## src/rtl/spi_flash_pkg.sv

```systemverilog
// Shared types and constants for the SPI flash master.
// Also holds the phase sequencing helper used by the FSM.
package spi_flash_pkg;

  typedef enum logic [2:0] {
    S_INIT,
    S_IDLE,
    S_CMD,
    S_ADDR,
    S_DUMMY,
    S_DATA,
    S_END,
    S_GAP
  } state_e;

  localparam logic [7:0] CMD_READ      = 8'h03;
  localparam logic [7:0] CMD_FAST_READ = 8'h0B;
  localparam logic [7:0] CMD_PAGE_PROG = 8'h02;
  localparam logic [7:0] CMD_WREN      = 8'h06;
  localparam logic [7:0] CMD_RDSR      = 8'h05;

  // Phase that follows s, skipping phases with nothing to send.
  function automatic state_e next_phase(
    input state_e     s,
    input logic       aen,
    input logic [4:0] dum,
    input logic [5:0] len
  );
    state_e n;
    n = S_END;
    if (len != 6'd0 && s != S_DATA) n = S_DATA;
    if (dum != 5'd0 && (s == S_CMD || s == S_ADDR)) n = S_DUMMY;
    if (aen && s == S_CMD) n = S_ADDR;
    return n;
  endfunction

endpackage

```

## src/rtl/spi_flash_if.sv

```systemverilog
// Request/response bundle between the bus adapter and the SPI master.
// The master modport is the requesting side, slave is the SPI engine.
interface spi_flash_if #(
  parameter int ADDR_W = 24
);
  logic              start;
  logic              write_enable;
  logic [7:0]        cmd;
  logic [ADDR_W-1:0] addr;
  logic              addr_en;
  logic [4:0]        dummy_cycles;
  logic [5:0]        data_len;
  logic [31:0]       data_in;
  logic [31:0]       data_out;
  logic              busy;
  logic              done;

  modport master (
    output start, write_enable, cmd, addr, addr_en,
    output dummy_cycles, data_len, data_in,
    input  data_out, busy, done
  );

  modport slave (
    input  start, write_enable, cmd, addr, addr_en,
    input  dummy_cycles, data_len, data_in,
    output data_out, busy, done
  );
endinterface

```

## src/rtl/spi_flash_master_clk_gen.sv

```systemverilog
// SPI mode-0 bit clock: low half then high half per bit.
// Strobes mark the last cycle of each half while enabled.
module spi_clk_gen #(
  parameter int CLK_DIV = 4
) (
  input  logic clk,
  input  logic rst_n,
  input  logic en_i,
  output logic sclk_o,
  output logic fall_o,
  output logic rise_o
);
  localparam int CW = (CLK_DIV > 2) ? $clog2(CLK_DIV) : 1;
  localparam int H  = CLK_DIV / 2;

  logic [CW-1:0] cnt_q, cnt_d;
  logic          sclk_q, sclk_d;

  assign rise_o = en_i && (cnt_q == CW'(H - 1));
  assign fall_o = en_i && (cnt_q == CW'(CLK_DIV - 1));
  assign sclk_o = sclk_q;

  always_comb begin
    cnt_d  = '0;
    sclk_d = 1'b0;
    if (en_i) begin
      cnt_d  = fall_o ? '0 : cnt_q + 1'b1;
      sclk_d = (cnt_d >= CW'(H));
    end
  end

  always_ff @(posedge clk or negedge rst_n) begin
    if (!rst_n) begin
      cnt_q  <= '0;
      sclk_q <= 1'b0;
    end else begin
      cnt_q  <= cnt_d;
      sclk_q <= sclk_d;
    end
  end
endmodule

```

## src/rtl/spi_flash_master.sv

```systemverilog
// SPI mode-0 flash master: cmd, optional addr, dummy and data phases.
// Power-up delay, CS high gap and right-aligned read data.
module spi_flash_master #(
  parameter int CLK_DIV        = 4,
  parameter int ADDR_W         = 24,
  parameter int INIT_CYCLES    = 4095,
  parameter int CS_HIGH_CYCLES = 2
) (
  input  logic       clk,
  input  logic       rst_n,
  spi_flash_if.slave bus,
  output logic       spi_clk,
  output logic       spi_cs_n,
  output logic       spi_mosi,
  input  logic       spi_miso
);
  import spi_flash_pkg::*;

  localparam int IW = (INIT_CYCLES > 1) ? $clog2(INIT_CYCLES) : 1;
  localparam int GW = $clog2(CS_HIGH_CYCLES + 1);

  state_e            state_q, state_d, nxt;
  logic [IW-1:0]     init_q, init_d;
  logic [GW-1:0]     gap_q, gap_d;
  logic [5:0]        bits_q, bits_d;
  logic [5:0]        len_q, len_d;
  logic [31:0]       tx_q, tx_d;
  logic [31:0]       rx_q, rx_d;
  logic [31:0]       dout_q, dout_d;
  logic [31:0]       wdat_q, wdat_d;
  logic [ADDR_W-1:0] addr_q, addr_d;
  logic [4:0]        dum_q, dum_d;
  logic              aen_q, aen_d;
  logic              wr_q, wr_d;
  logic              busy_q, busy_d;
  logic              done_q, done_d;
  logic              cs_q, cs_d;
  logic              mosi_q, mosi_d;
  logic              sck_en, fall, rise;

  assign sck_en = state_q inside {S_CMD, S_ADDR, S_DUMMY, S_DATA};

  spi_clk_gen #(
    .CLK_DIV(CLK_DIV)
  ) u_clk (
    .clk   (clk),
    .rst_n (rst_n),
    .en_i  (sck_en),
    .sclk_o(spi_clk),
    .fall_o(fall),
    .rise_o(rise)
  );

  always_comb begin
    state_d = state_q;
    nxt     = S_END;
    init_d  = init_q;
    gap_d   = gap_q;
    bits_d  = bits_q;
    len_d   = len_q;
    tx_d    = tx_q;
    rx_d    = rx_q;
    dout_d  = dout_q;
    wdat_d  = wdat_q;
    addr_d  = addr_q;
    dum_d   = dum_q;
    aen_d   = aen_q;
    wr_d    = wr_q;
    done_d  = 1'b0;
    cs_d    = cs_q;
    mosi_d  = mosi_q;
    unique case (state_q)
      S_INIT: begin
        if (init_q == IW'(INIT_CYCLES - 1)) state_d = S_IDLE;
        else init_d = init_q + 1'b1;
      end
      S_IDLE: begin
        if (bus.start) begin
          state_d = S_CMD;
          addr_d  = bus.addr;
          aen_d   = bus.addr_en;
          dum_d   = bus.dummy_cycles;
          len_d   = (bus.data_len > 6'd32) ? 6'd32 : bus.data_len;
          wr_d    = bus.write_enable;
          wdat_d  = bus.data_in;
          tx_d    = {bus.cmd, 24'h0};
          mosi_d  = bus.cmd[7];
          bits_d  = 6'd7;
          rx_d    = '0;
          cs_d    = 1'b0;
        end
      end
      S_CMD, S_ADDR, S_DUMMY, S_DATA: begin
        if (rise && state_q == S_DATA && !wr_q) rx_d = {rx_q[30:0], spi_miso};
        if (fall && bits_q != 6'd0) begin
          bits_d = bits_q - 6'd1;
          tx_d   = tx_q << 1;
          mosi_d = tx_q[30];
        end else if (fall) begin
          nxt     = next_phase(state_q, aen_q, dum_q, len_q);
          state_d = nxt;
          unique case (1'b1)
            nxt == S_ADDR: begin
              tx_d   = 32'(addr_q) << (32 - ADDR_W);
              bits_d = 6'(ADDR_W - 1);
              mosi_d = tx_d[31];
            end
            nxt == S_DUMMY: begin
              tx_d   = '0;
              bits_d = {1'b0, dum_q} - 6'd1;
              mosi_d = 1'b0;
            end
            nxt == S_DATA: begin
              tx_d   = wr_q ? (wdat_q << (6'd32 - len_q)) : '0;
              bits_d = len_q - 6'd1;
              mosi_d = tx_d[31];
            end
            default: begin
              cs_d   = 1'b1;
              mosi_d = 1'b0;
              done_d = 1'b1;
              if (!wr_q && len_q != 6'd0) dout_d = rx_q;
            end
          endcase
        end
      end
      S_END: begin
        // END is the first of the CS high cycles
        gap_d   = GW'(1);
        state_d = (CS_HIGH_CYCLES <= 1) ? S_IDLE : S_GAP;
      end
      S_GAP: begin
        gap_d = gap_q + 1'b1;
        if (gap_q == GW'(CS_HIGH_CYCLES - 1)) state_d = S_IDLE;
      end
      default: state_d = S_INIT;
    endcase
    busy_d = (state_d != S_IDLE);
  end

  always_ff @(posedge clk or negedge rst_n) begin
    if (!rst_n) begin
      state_q <= S_INIT;
      init_q  <= '0;
      gap_q   <= '0;
      bits_q  <= '0;
      len_q   <= '0;
      tx_q    <= '0;
      rx_q    <= '0;
      dout_q  <= '0;
      wdat_q  <= '0;
      addr_q  <= '0;
      dum_q   <= '0;
      aen_q   <= 1'b0;
      wr_q    <= 1'b0;
      busy_q  <= 1'b1;
      done_q  <= 1'b0;
      cs_q    <= 1'b1;
      mosi_q  <= 1'b0;
    end else begin
      state_q <= state_d;
      init_q  <= init_d;
      gap_q   <= gap_d;
      bits_q  <= bits_d;
      len_q   <= len_d;
      tx_q    <= tx_d;
      rx_q    <= rx_d;
      dout_q  <= dout_d;
      wdat_q  <= wdat_d;
      addr_q  <= addr_d;
      dum_q   <= dum_d;
      aen_q   <= aen_d;
      wr_q    <= wr_d;
      busy_q  <= busy_d;
      done_q  <= done_d;
      cs_q    <= cs_d;
      mosi_q  <= mosi_d;
    end
  end

  assign bus.data_out = dout_q;
  assign bus.busy     = busy_q;
  assign bus.done     = done_q;
  assign spi_cs_n     = cs_q;
  assign spi_mosi     = mosi_q;
endmodule

```

## src/flat_wrapper.sv

```systemverilog
// flat-port wrapper written by rule: the top's interface ports become plain ports
module spi_flash_master_flat import spi_flash_pkg::*;
#(
  parameter int CLK_DIV        = 4,
  parameter int ADDR_W         = 24,
  parameter int INIT_CYCLES    = 4095,
  parameter int CS_HIGH_CYCLES = 2
)
  (clk, rst_n, spi_clk, spi_cs_n, spi_mosi, spi_miso, bus_start, bus_write_enable, bus_cmd, bus_addr, bus_addr_en, bus_dummy_cycles, bus_data_len, bus_data_in, bus_data_out, bus_busy, bus_done);
  spi_flash_if #(.ADDR_W(ADDR_W)) bus_i ();
  input  logic clk;
  input  logic rst_n;
  output logic spi_clk;
  output logic spi_cs_n;
  output logic spi_mosi;
  input  logic spi_miso;
  input wire logic [$bits(bus_i.start)-1:0] bus_start;
  input wire logic [$bits(bus_i.write_enable)-1:0] bus_write_enable;
  input wire logic [$bits(bus_i.cmd)-1:0] bus_cmd;
  input wire logic [$bits(bus_i.addr)-1:0] bus_addr;
  input wire logic [$bits(bus_i.addr_en)-1:0] bus_addr_en;
  input wire logic [$bits(bus_i.dummy_cycles)-1:0] bus_dummy_cycles;
  input wire logic [$bits(bus_i.data_len)-1:0] bus_data_len;
  input wire logic [$bits(bus_i.data_in)-1:0] bus_data_in;
  output wire logic [$bits(bus_i.data_out)-1:0] bus_data_out;
  output wire logic [$bits(bus_i.busy)-1:0] bus_busy;
  output wire logic [$bits(bus_i.done)-1:0] bus_done;
  assign bus_i.start = bus_start;
  assign bus_i.write_enable = bus_write_enable;
  assign bus_i.cmd = bus_cmd;
  assign bus_i.addr = bus_addr;
  assign bus_i.addr_en = bus_addr_en;
  assign bus_i.dummy_cycles = bus_dummy_cycles;
  assign bus_i.data_len = bus_data_len;
  assign bus_i.data_in = bus_data_in;
  assign bus_data_out = bus_i.data_out;
  assign bus_busy = bus_i.busy;
  assign bus_done = bus_i.done;
  spi_flash_master #(.CLK_DIV(CLK_DIV), .ADDR_W(ADDR_W), .INIT_CYCLES(INIT_CYCLES), .CS_HIGH_CYCLES(CS_HIGH_CYCLES)) u_core (.clk(clk), .rst_n(rst_n), .bus(bus_i), .spi_clk(spi_clk), .spi_cs_n(spi_cs_n), .spi_mosi(spi_mosi), .spi_miso(spi_miso));
endmodule
```

## config.mk

```make
export PLATFORM = ihp-sg13g2
export DESIGN_NAME = spi_flash_master_flat
export DESIGN_NICKNAME = d
export VERILOG_FILES = /design/src/rtl/spi_flash_pkg.sv /design/src/rtl/spi_flash_if.sv /design/src/rtl/spi_flash_master_clk_gen.sv /design/src/rtl/spi_flash_master.sv /design/src/flat_wrapper.sv
export SDC_FILE = /design/constraint.sdc
export NUM_CORES = 1
export LEC_CHECK = 0
export BUFFER_PORTS_ARGS = -buffer_cell sg13g2_buf_2
export CAP_MARGIN = 40
export CELL_PAD_IN_SITES_DETAIL_PLACEMENT = 0
export CELL_PAD_IN_SITES_GLOBAL_PLACEMENT = 2
export CORE_MARGIN = 20
export CORE_UTILIZATION = 41
export CTS_CLUSTER_SIZE = 7
export DETAILED_ROUTE_END_ITERATION = 10
export GPL_TIMING_DRIVEN = 1
export PLACE_DENSITY_LB_ADDON = 0.1
export SLEW_MARGIN = 20
export SYNTH_ARGS = -nofsm -noshare
export SYNTH_HDL_FRONTEND = slang
export SYNTH_HIERARCHICAL = 1
export SYNTH_SLANG_ARGS = --single-unit
export TNS_END_PERCENT = 10
```

## constraint.sdc

```tcl
create_clock -name clk -period 2.7 [get_ports clk]
set_clock_uncertainty 0.05 [all_clocks]
set_input_delay 0.675 -clock clk [delete_from_list [all_inputs] [get_ports clk]]
set_output_delay 0.675 -clock clk [all_outputs]
set_load 0.05 [all_outputs]
```

==> results of run 1 <==
tightest hold or removal path, stage by stage, from the launching register on:
cell and delay (ns):
dfrbpq_1 0.17, nand2_1 0.04, o21ai_1 0.04
flip-flops by register name, summed over array words and instances, names as in the netlist:
| signal | count |
|---|---|
| u_core/tx_q | 31 |
| u_core/spi_mosi | 1 |
| u_core/u_clk/sclk_o | 1 |
| u_core/bus.data_out | 32 |
| u_core/state_q | 3 |
| u_core/len_q | 6 |
| u_core/aen_q | 1 |
| u_core/addr_q | 24 |
| u_core/bus.done | 1 |
| u_core/wr_q | 1 |
| u_core/rx_q | 32 |
| u_core/spi_cs_n | 1 |
| u_core/u_clk/cnt_q | 1 |
| u_core/dum_q | 5 |
| u_core/bus.busy | 1 |
| u_core/wdat_q | 32 |
| u_core/init_q | 12 |
| u_core/bits_q | 6 |
| u_core/gap_q | 2 |
power breakdown:
group / switching [mW] / internal, mW
combinational: 2.68 / 2.19
clock: 0.894 / 1.76
sequential: 0.485 / 4.93
worst paths after layout:
kind,to,slack [ns],cells after the start
worst max-delay path,u_core/tx_q[28],0.45,9
worst min-delay path,u_core/rx_q[31],0.23,2
worst max register to register,u_core/tx_q[28],0.45,9
worst min register to register,u_core/rx_q[31],0.23,2
max in group asynchronous,u_core/rx_q[29],1.25,4
min in group asynchronous,u_core/tx_q[1],0.67,2
placed cells by master, fill, tap and decap left out, types with 32 or more instances in the layout:
cell type / Yosys / final
buf_2: 30 / 126
dfrbpq_1: 193 / 193
o21ai_1: 125 / 125
buf_8: 4 / 33
inv_1: 44 / 45
nor2_1: 43 / 43
a21oi_1: 35 / 35
mux2_1: 126 / 126
mux4_1: 32 / 32
buf_1: 51 / 128
nand2_1: 128 / 128
cell families after synthesis:
logic type,count (synthesis),share of synthesized area [%]
flip-flops,193,47.9
AND/OR/NAND/NOR,344,15.5
AO/OA/AOI/OAI,225,11.5
multiplexers,158,17.8
XOR/XNOR,20,1.47
buffers and inverters,142,5.86
per-layer routing:
metal	GRT usage, %	share of wire [%]
Metal5	0	0
Metal4	0	2.0
Metal3	14.5	48
Metal2	20.0	50
through the flow:
stage	hold WS, ns	utilization [%]	cells
global placement	0.216	44.4	1240
floorplan	0.206	-	1082
CTS	0.235	47.6	1290
global route	0.251	47.6	1290
detailed placement	0.227	44.4	1240
finish	0.232	47.6	1290
final cells by class:
type | count | area (um2) | area share [%]
Clock inverter | 1 | 5.44 | 0.0243
Inverter | 45 | 247 | 1.10
Multi-Input combinational cell | 747 | 9140 | 40.7
Timing Repair Buffer | 255 | 2090 | 9.30
Clock buffer | 49 | 1500 | 6.70
Sequential cell | 193 | 9450 | 42.1
==> flow_summary.ini, run 1 <==
[cts]
cts.sinks = 193
clk_pin_slew_ns = 0.03
clock_path_buffers = 3
cts_tree = built
postCtsSetupBuffers = 0
htree_levels = 5
holdBufCountCts = 0
numCtsBuffers = 49
cts_resized = 0
clock-root-buffer = buf_8
clk_latency_ns = 0.37

[sta]
tns_ns = 0
hold_viol = 0
rsz0062_at_grt = no
fin_crit_ns = 2.25
setup_ws_ns = 0.448
max_freq_ghz = 0.444
post-route-period-util_pct = 83.4
slew_violations = 0
tightestPinTransition_ns = 0.532
drv_fanout = 1
max_slew_margin_pct = 78.8
setup_viol = 0

[worst_setup_path]
cpMostUsedCell = buf_1
path_max_fanout = 8
slowest_delay_ns = 0.31
crit_family = buffers and inverters
endpoint_kind = register
crit_type = register to register
r2r_start = u_core/len_q[0]
slowest_stage = buf_1
path_cells = buf_1 > buf_1 > buf_2 > buf_1 > mux4_1 > mux2_1 > mux4_1 > a21oi_1 > a221oi_1
cp-start-kind = register
crit_required_ns = 2.88
path_buf_inv = 4
critPathLaunch = u_core/len_q[0]
cp.arrival_ns = 2.43

[floorplanning]
die_h_um = 259
die_x_um = 259
io_pins = 118
design.core.area_mm2 = 0.0472
nWellTaps = 0
initial_core_util_pct = 41.9
die-area_mm2 = 0.0673
rows = 57

[hold_path]
worstHoldStart = u_core/rx_q[31]
hold_class = register to register

[power_and_ir_drop]
power.total_mw = 12.9
p_leak_nw = 1670
peakVddDrop_v = 0.0224
cellPowerDensity_mw_per_mm2 = 577

[placement]
port_buffers = 117
gp_congestion = 0.525
dpl_cell_area_mm2 = 0.0209
dp_hpwl_um = 34800
preCtsSetupSlack_ns = 0.463

[detailed_routing]
wl_metal2_um = 22100
dr.first_iter.drc_count = 373
via_count = 8531
wl_metal4_um = 884
drc = 0
first_pass_iters = 5
via_per_inst = 6.61
dr_wl_metal3_um = 20800
wl_per_cell_um = 34.0
ant_nets = 0
drt_wl_total_um = 43800

[global_route]
antenna_found_initial = 0
grt_pass1_wl_um = 66200
grt_usage_pct = 8.49
first_global_vias = 9291
grt_start_max_net_pins = 17
grt-ovfl-total = 0

[logic_synthesis]
ys_types = 36
synth_seq_area_share_pct = 47.9
synthCells = 1082
yosysWarnings = 5
synth_ff_type = dfrbpq_1
synth_area_leaders = dfrbpq_1, mux2_1, mux4_1, o21ai_1, nand2_1
yosys.area.top_type_share_pct = 47.9
yosysTopAreaCell = dfrbpq_1
ys_seq_elements = 193
syn-num-nets = 1163
syn_area_mm2 = 0.0197
synth_area_per_cell_um2 = 18.3
synth_most_common_cell = dfrbpq_1
synthTopCellsByCount = dfrbpq_1, nand2_1, mux2_1

[outcome]
run_status = finished with violations
failed_checks = fanout limit

[run]
cap_violations = 0

[final_layout]
final_area_mm2 = 0.0224
fin_nets = 1372
syn2layout_area_growth_pct = 13.6
fill_cells = 2749
drive_above_1_share_pct = 14.6
antennaDiodeCount = 0
No activity file was read; power rests on OpenSTA's default activity.
==> run 2: changes to the inputs <==
==> constraint.sdc (replaced) <==
create_clock -name clk -period 2.32 [get_ports clk]
set_clock_uncertainty 0.05 [all_clocks]
set_input_delay 0.58 -clock clk [delete_from_list [all_inputs] [get_ports clk]]
set_output_delay 0.58 -clock clk [all_outputs]
set_load 0.05 [all_outputs]
==> flow_summary.ini, run 2 (synthesis gave the netlist of run 1 again) <==
[floorplanning]
die_h_um = 259
initial_core_util_pct = 41.9
die_x_um = 259
design.core.area_mm2 = 0.0472
die-area_mm2 = 0.0673
nWellTaps = 0
rows = 57
io_pins = 118

[worst_setup_path]
endpoint_kind = register
path_max_fanout = 8
cp.arrival_ns = 2.34
reg2regPathDepth = 10
cp-start-kind = register
crit_type = register to register
crit_required_ns = 2.51

[final_layout]
fin_nets = 1384
syn2layout_area_growth_pct = 14.4
antennaDiodeCount = 0
final_common_cell = dfrbpq_1
final_area_mm2 = 0.0226
fill_cells = 2767
layout_common_cells = dfrbpq_1, buf_2, nand2_1, mux2_1, o21ai_1
drive_above_1_share_pct = 15.8

[hold_path]
hold_path_depth = 1
hold_class = register to register

[cts]
clock-root-buffer = buf_8
clk_pin_slew_ns = 0.03
htree_levels = 5
clock_path_buffers = 3
cts.sinks = 193
cts_tree = built
clk_latency_ns = 0.37
holdBufCountCts = 0
cts_resized = 0
postCtsSetupBuffers = 0
numCtsBuffers = 49

[sta]
hold_viol = 0
max_slew_margin_pct = 79.4
fin_crit_ns = 2.15
tightestPinTransition_ns = 0.517
post-route-period-util_pct = 92.6
rsz0062_at_grt = no
max_freq_ghz = 0.465
tns_ns = 0
drv_fanout = 1
slew_violations = 0
setup_viol = 0

[global_route]
grt_start_max_net_pins = 17
antenna_found_initial = 0
grt_pass1_wl_um = 65800
first_global_vias = 9101
grt-ovfl-total = 0
grt_usage_pct = 8.39

[placement]
port_buffers = 117
dp_hpwl_um = 34500
dpl_cell_area_mm2 = 0.0211
gp_congestion = 0.526

[power_and_ir_drop]
p_leak_nw = 1660
cellPowerDensity_mw_per_mm2 = 672
power.total_mw = 15.2
peakVddDrop_v = 0.0436

[detailed_routing]
wl_per_cell_um = 33.3
ant_nets = 0
wl_metal4_um = 601
wl_metal2_um = 21900
drt_wl_total_um = 43300
via_count = 8585
first_pass_iters = 4
drc = 0
dr.first_iter.drc_count = 378
dr_wl_metal3_um = 20800
via_per_inst = 6.59

[outcome]
run_status = finished with violations
failed_checks = fanout limit

[run]
cap_violations = 0
-- run 2: cell count changes in the layout (fill, tap and decap cells not counted) --
| cell | before | now |
|---|---|---|
| buf_1 | 128 | 122 |
| buf_8 | 33 | 35 |
| buf_2 | 126 | 139 |
| buf_4 | 1 | 4 |
-- run 2: worst paths after layout --
kind                                        start           endpoint  slack, ns
worst max register to register    u_core/len_q[1]    u_core/tx_q[30]       0.17
worst max-delay path              u_core/len_q[1]    u_core/tx_q[30]       0.17
worst min register to register  u_core/init_q[11]  u_core/init_q[11]       0.23
worst min-delay path            u_core/init_q[11]  u_core/init_q[11]       0.23
max in group asynchronous                   rst_n     u_core/tx_q[6]       1.20
min in group asynchronous                   rst_n  u_core/wdat_q[28]       0.54
-- run 2: worst max-delay path, cell delays in order (launching register included) --
cell and delay (ns):
dfrbpq_1 0.22, buf_2 0.15, buf_2 0.16, buf_2 0.17, buf_1 0.29, mux4_1 0.28
inv_1 0.05, a221oi_1 0.24, o21ai_1 0.09, or4_1 0.23, a22oi_1 0.09
-- run 2: where the power goes --
part	internal [mW]	total [mW]	switching, mW
sequential	5.74	6.28	0.545
combinational	2.60	5.81	3.21
clock	2.05	3.09	1.04
total	10.4	15.2	4.79
-- run 2: metal layers --
metal | global-route usage [%] | part of all wire [%] | vias up
Metal1 | - | - | 4470
Metal2 | 19.7 | 51 | 4003
Metal3 | 14.4 | 48 | 112
Metal4 | 0 | 1.4 | 0
Metal5 | 0 | 0 | -
-- run 2: final cells by class --
cell class	count	area, um2	area share (%)
clock inverters	1	5.44	0.0241
flip-flops and latches	193	9450	41.8
inverters	45	247	1.09
repair buffers	267	2250	9.96
clock buffers	49	1500	6.66
multi-input cells	747	9140	40.4
-- run 2: stage by stage --
step	hold WS [ns]	util (%)	std cells	worst slack, ns
after floorplan	0.206	-	1082	0.266
after global placement	0.219	44.7	1252	0.175
after detailed placement	0.219	44.7	1252	0.184
after CTS	0.228	47.9	1302	0.173
after global routing	0.241	47.9	1302	0.0352
final	0.228	47.9	1302	0.171
==> run 3: changes to the inputs <==
--- a/config.mk
+++ b/config.mk
@@ -18,6 +18,5 @@
 export SLEW_MARGIN = 20
 export SYNTH_ARGS = -nofsm -noshare
 export SYNTH_HDL_FRONTEND = slang
-export SYNTH_HIERARCHICAL = 1
 export SYNTH_SLANG_ARGS = --single-unit
 export TNS_END_PERCENT = 10
==> flow_summary.ini, run 3 <==
[floorplanning]
design.core.area_mm2 = 0.0460
die-area_mm2 = 0.0665
rows = 56
io_pins = 118
nWellTaps = 0
initial_core_util_pct = 42.3
die_h_um = 258
die_x_um = 258

[final_layout]
seq_area_mm2 = 0.00945
fill_cells = 2669
syn2layout_area_growth_pct = 14.8
antennaDiodeCount = 0
fin_nets = 1363
final_common_cell = dfrbpq_1
layout_common_cells = dfrbpq_1, o21ai_1, buf_1, buf_2, mux2_1
drive_above_1_share_pct = 14.7
multiInputGateArea_mm2 = 0.00877

[power_and_ir_drop]
peakVddDrop_v = 0.00281
power.total_mw = 7.56
cellPowerDensity_mw_per_mm2 = 339
p_leak_nw = 1610

[cts]
cts_resized = 0
clk_latency_ns = 0.38
cts_tree = built
htree_levels = 5
numCtsBuffers = 49
clock_path_buffers = 3
clk_pin_slew_ns = 0.03
holdBufCountCts = 0
postCtsSetupBuffers = 0
clock-root-buffer = buf_8
cts.sinks = 193

[global_route]
grt_usage_pct = 8.51
first_global_vias = 9129
antenna_found_initial = 0
grt-ovfl-total = 0
grt_start_max_net_pins = 17
grt_pass1_wl_um = 64700

[placement]
port_buffers = 117
dp_hpwl_um = 33200
gp_congestion = 0.503

[logic_synthesis]
syn_area_mm2 = 0.0194
synth_most_common_cell = dfrbpq_1
synthCells = 1058
syn-num-nets = 1139
ys_types = 32
yosys.area.top_type_share_pct = 48.6
synth_ff_type = dfrbpq_1
synthTopCellsByCount = dfrbpq_1, o21ai_1, mux2_1
synth_seq_area_share_pct = 48.6
synth_area_leaders = dfrbpq_1, mux2_1, o21ai_1, mux4_1, nand2_1
synth_area_per_cell_um2 = 18.4
yosysTopAreaCell = dfrbpq_1
yosysWarnings = 1
ys_seq_elements = 193

[outcome]
failed_checks = fanout limit
run_status = finished with violations

[worst_setup_path]
critPathLaunch = u_core.len_q[1]
crit_type = register to register
cp.arrival_ns = 2.22
path_cells = buf_1 > buf_1 > buf_1 > buf_2 > mux4_1 > a22oi_1 > a21o_1 > a22oi_1 > o21ai_1 > a221oi_1
rrSetupSlack_ns = 0.28
endpoint_kind = register
crit_required_ns = 2.50
rr_endpoint = u_core.tx_q[24]
path_max_fanout = 8
cp-start-kind = register
slowest_stage = mux4_1
reg2regPathDepth = 10
r2r_start = u_core.len_q[1]
cpMostUsedCell = buf_1
slowest_delay_ns = 0.24

[hold_path]
worstHoldEndpoint = u_core.init_q[7]
hold_path_depth = 1
hold_class = register to register
worstHoldStart = u_core.init_q[7]

[sta]
setup_viol = 0
tns_ns = 0
tightestPinTransition_ns = 0.479
post-route-period-util_pct = 87.9
rsz0062_at_grt = no
max_slew_margin_pct = 80.9
drv_fanout = 1
slew_violations = 0
max_freq_ghz = 0.490
fin_crit_ns = 2.04
hold_viol = 0

[detailed_routing]
dr.first_iter.drc_count = 333
drt_wl_total_um = 42500
ant_nets = 0
drc = 0
wl_per_cell_um = 33.1
first_pass_iters = 5
via_count = 8499
via_per_inst = 6.63

[run]
cap_violations = 0
-- run 3: area by class of cell --
type                    count  share of cell area, %
clock buffers              49                   6.74
multi-input cells         711                   39.3
inverters                  54                   1.32
repair buffers            273                   10.3
flip-flops and latches    193                   42.4
clock inverters             1                 0.0244
-- run 3: logic make-up after synthesis --
group	count (synthesis)	synth area share [%]
xor gates and xnor gates	22	1.64
and+or+nand+nor	294	13.6
AOI/OAI and AO/OA	256	13.3
buffers and inverters	154	6.31
muxes	139	16.6
DFF	193	48.6
-- run 3: worst max path at each step --
stage,to,depth (start not counted)
global placement,u_core.bus.data_out[16],7
floorplan,u_core.spi_mosi,10
finish,u_core.tx_q[24],10
detailed placement,u_core.tx_q[10],7
CTS,u_core.tx_q[29],10
global route,u_core.tx_q[29],6
-- run 3: critical path, delay by kind of cell, from the launching register on --
family | cells | cell delay (ns)
flip-flops | 1 | 0.23
multiplexers | 1 | 0.24
AO/OA/AOI/OAI | 5 | 0.63
buffers and inverters | 4 | 0.73
-- run 3: routing by layer --
layer / vias to the layer above / track usage, % / routed length (um)
Metal5: - / 0 / 0
Metal2: 3955 / 19.5 / 21100
Metal3: 128 / 14.9 / 20600
Metal4: 0 / 0.0657 / 815
Metal1: 4416 / - / -
-- run 3: power by group --
part	internal, mW	switching, mW	total, mW
Combinational	0.0485	0.0607	0.109
Clock	2.05	1.05	3.10
Sequential	4.35	0.000214	4.35
Total	6.44	1.11	7.56
-- run 3: per-stage QoR --
| stage | hold WS, ns | util, % | setup slack [ns] | instance area, um2 | cells |
|---|---|---|---|---|---|
| floorplan | 0.206 | - | 0.732 | 19400 | 1058 |
| detailed placement | 0.220 | 45.2 | 0.294 | 20800 | 1231 |
| CTS | 0.228 | 48.5 | 0.272 | 22300 | 1281 |
| global placement | 0.221 | 45.2 | 0.339 | 20800 | 1231 |
| finish | 0.226 | 48.5 | 0.280 | 22300 | 1281 |
| global route | 0.240 | 48.5 | 0.0609 | 22300 | 1281 |
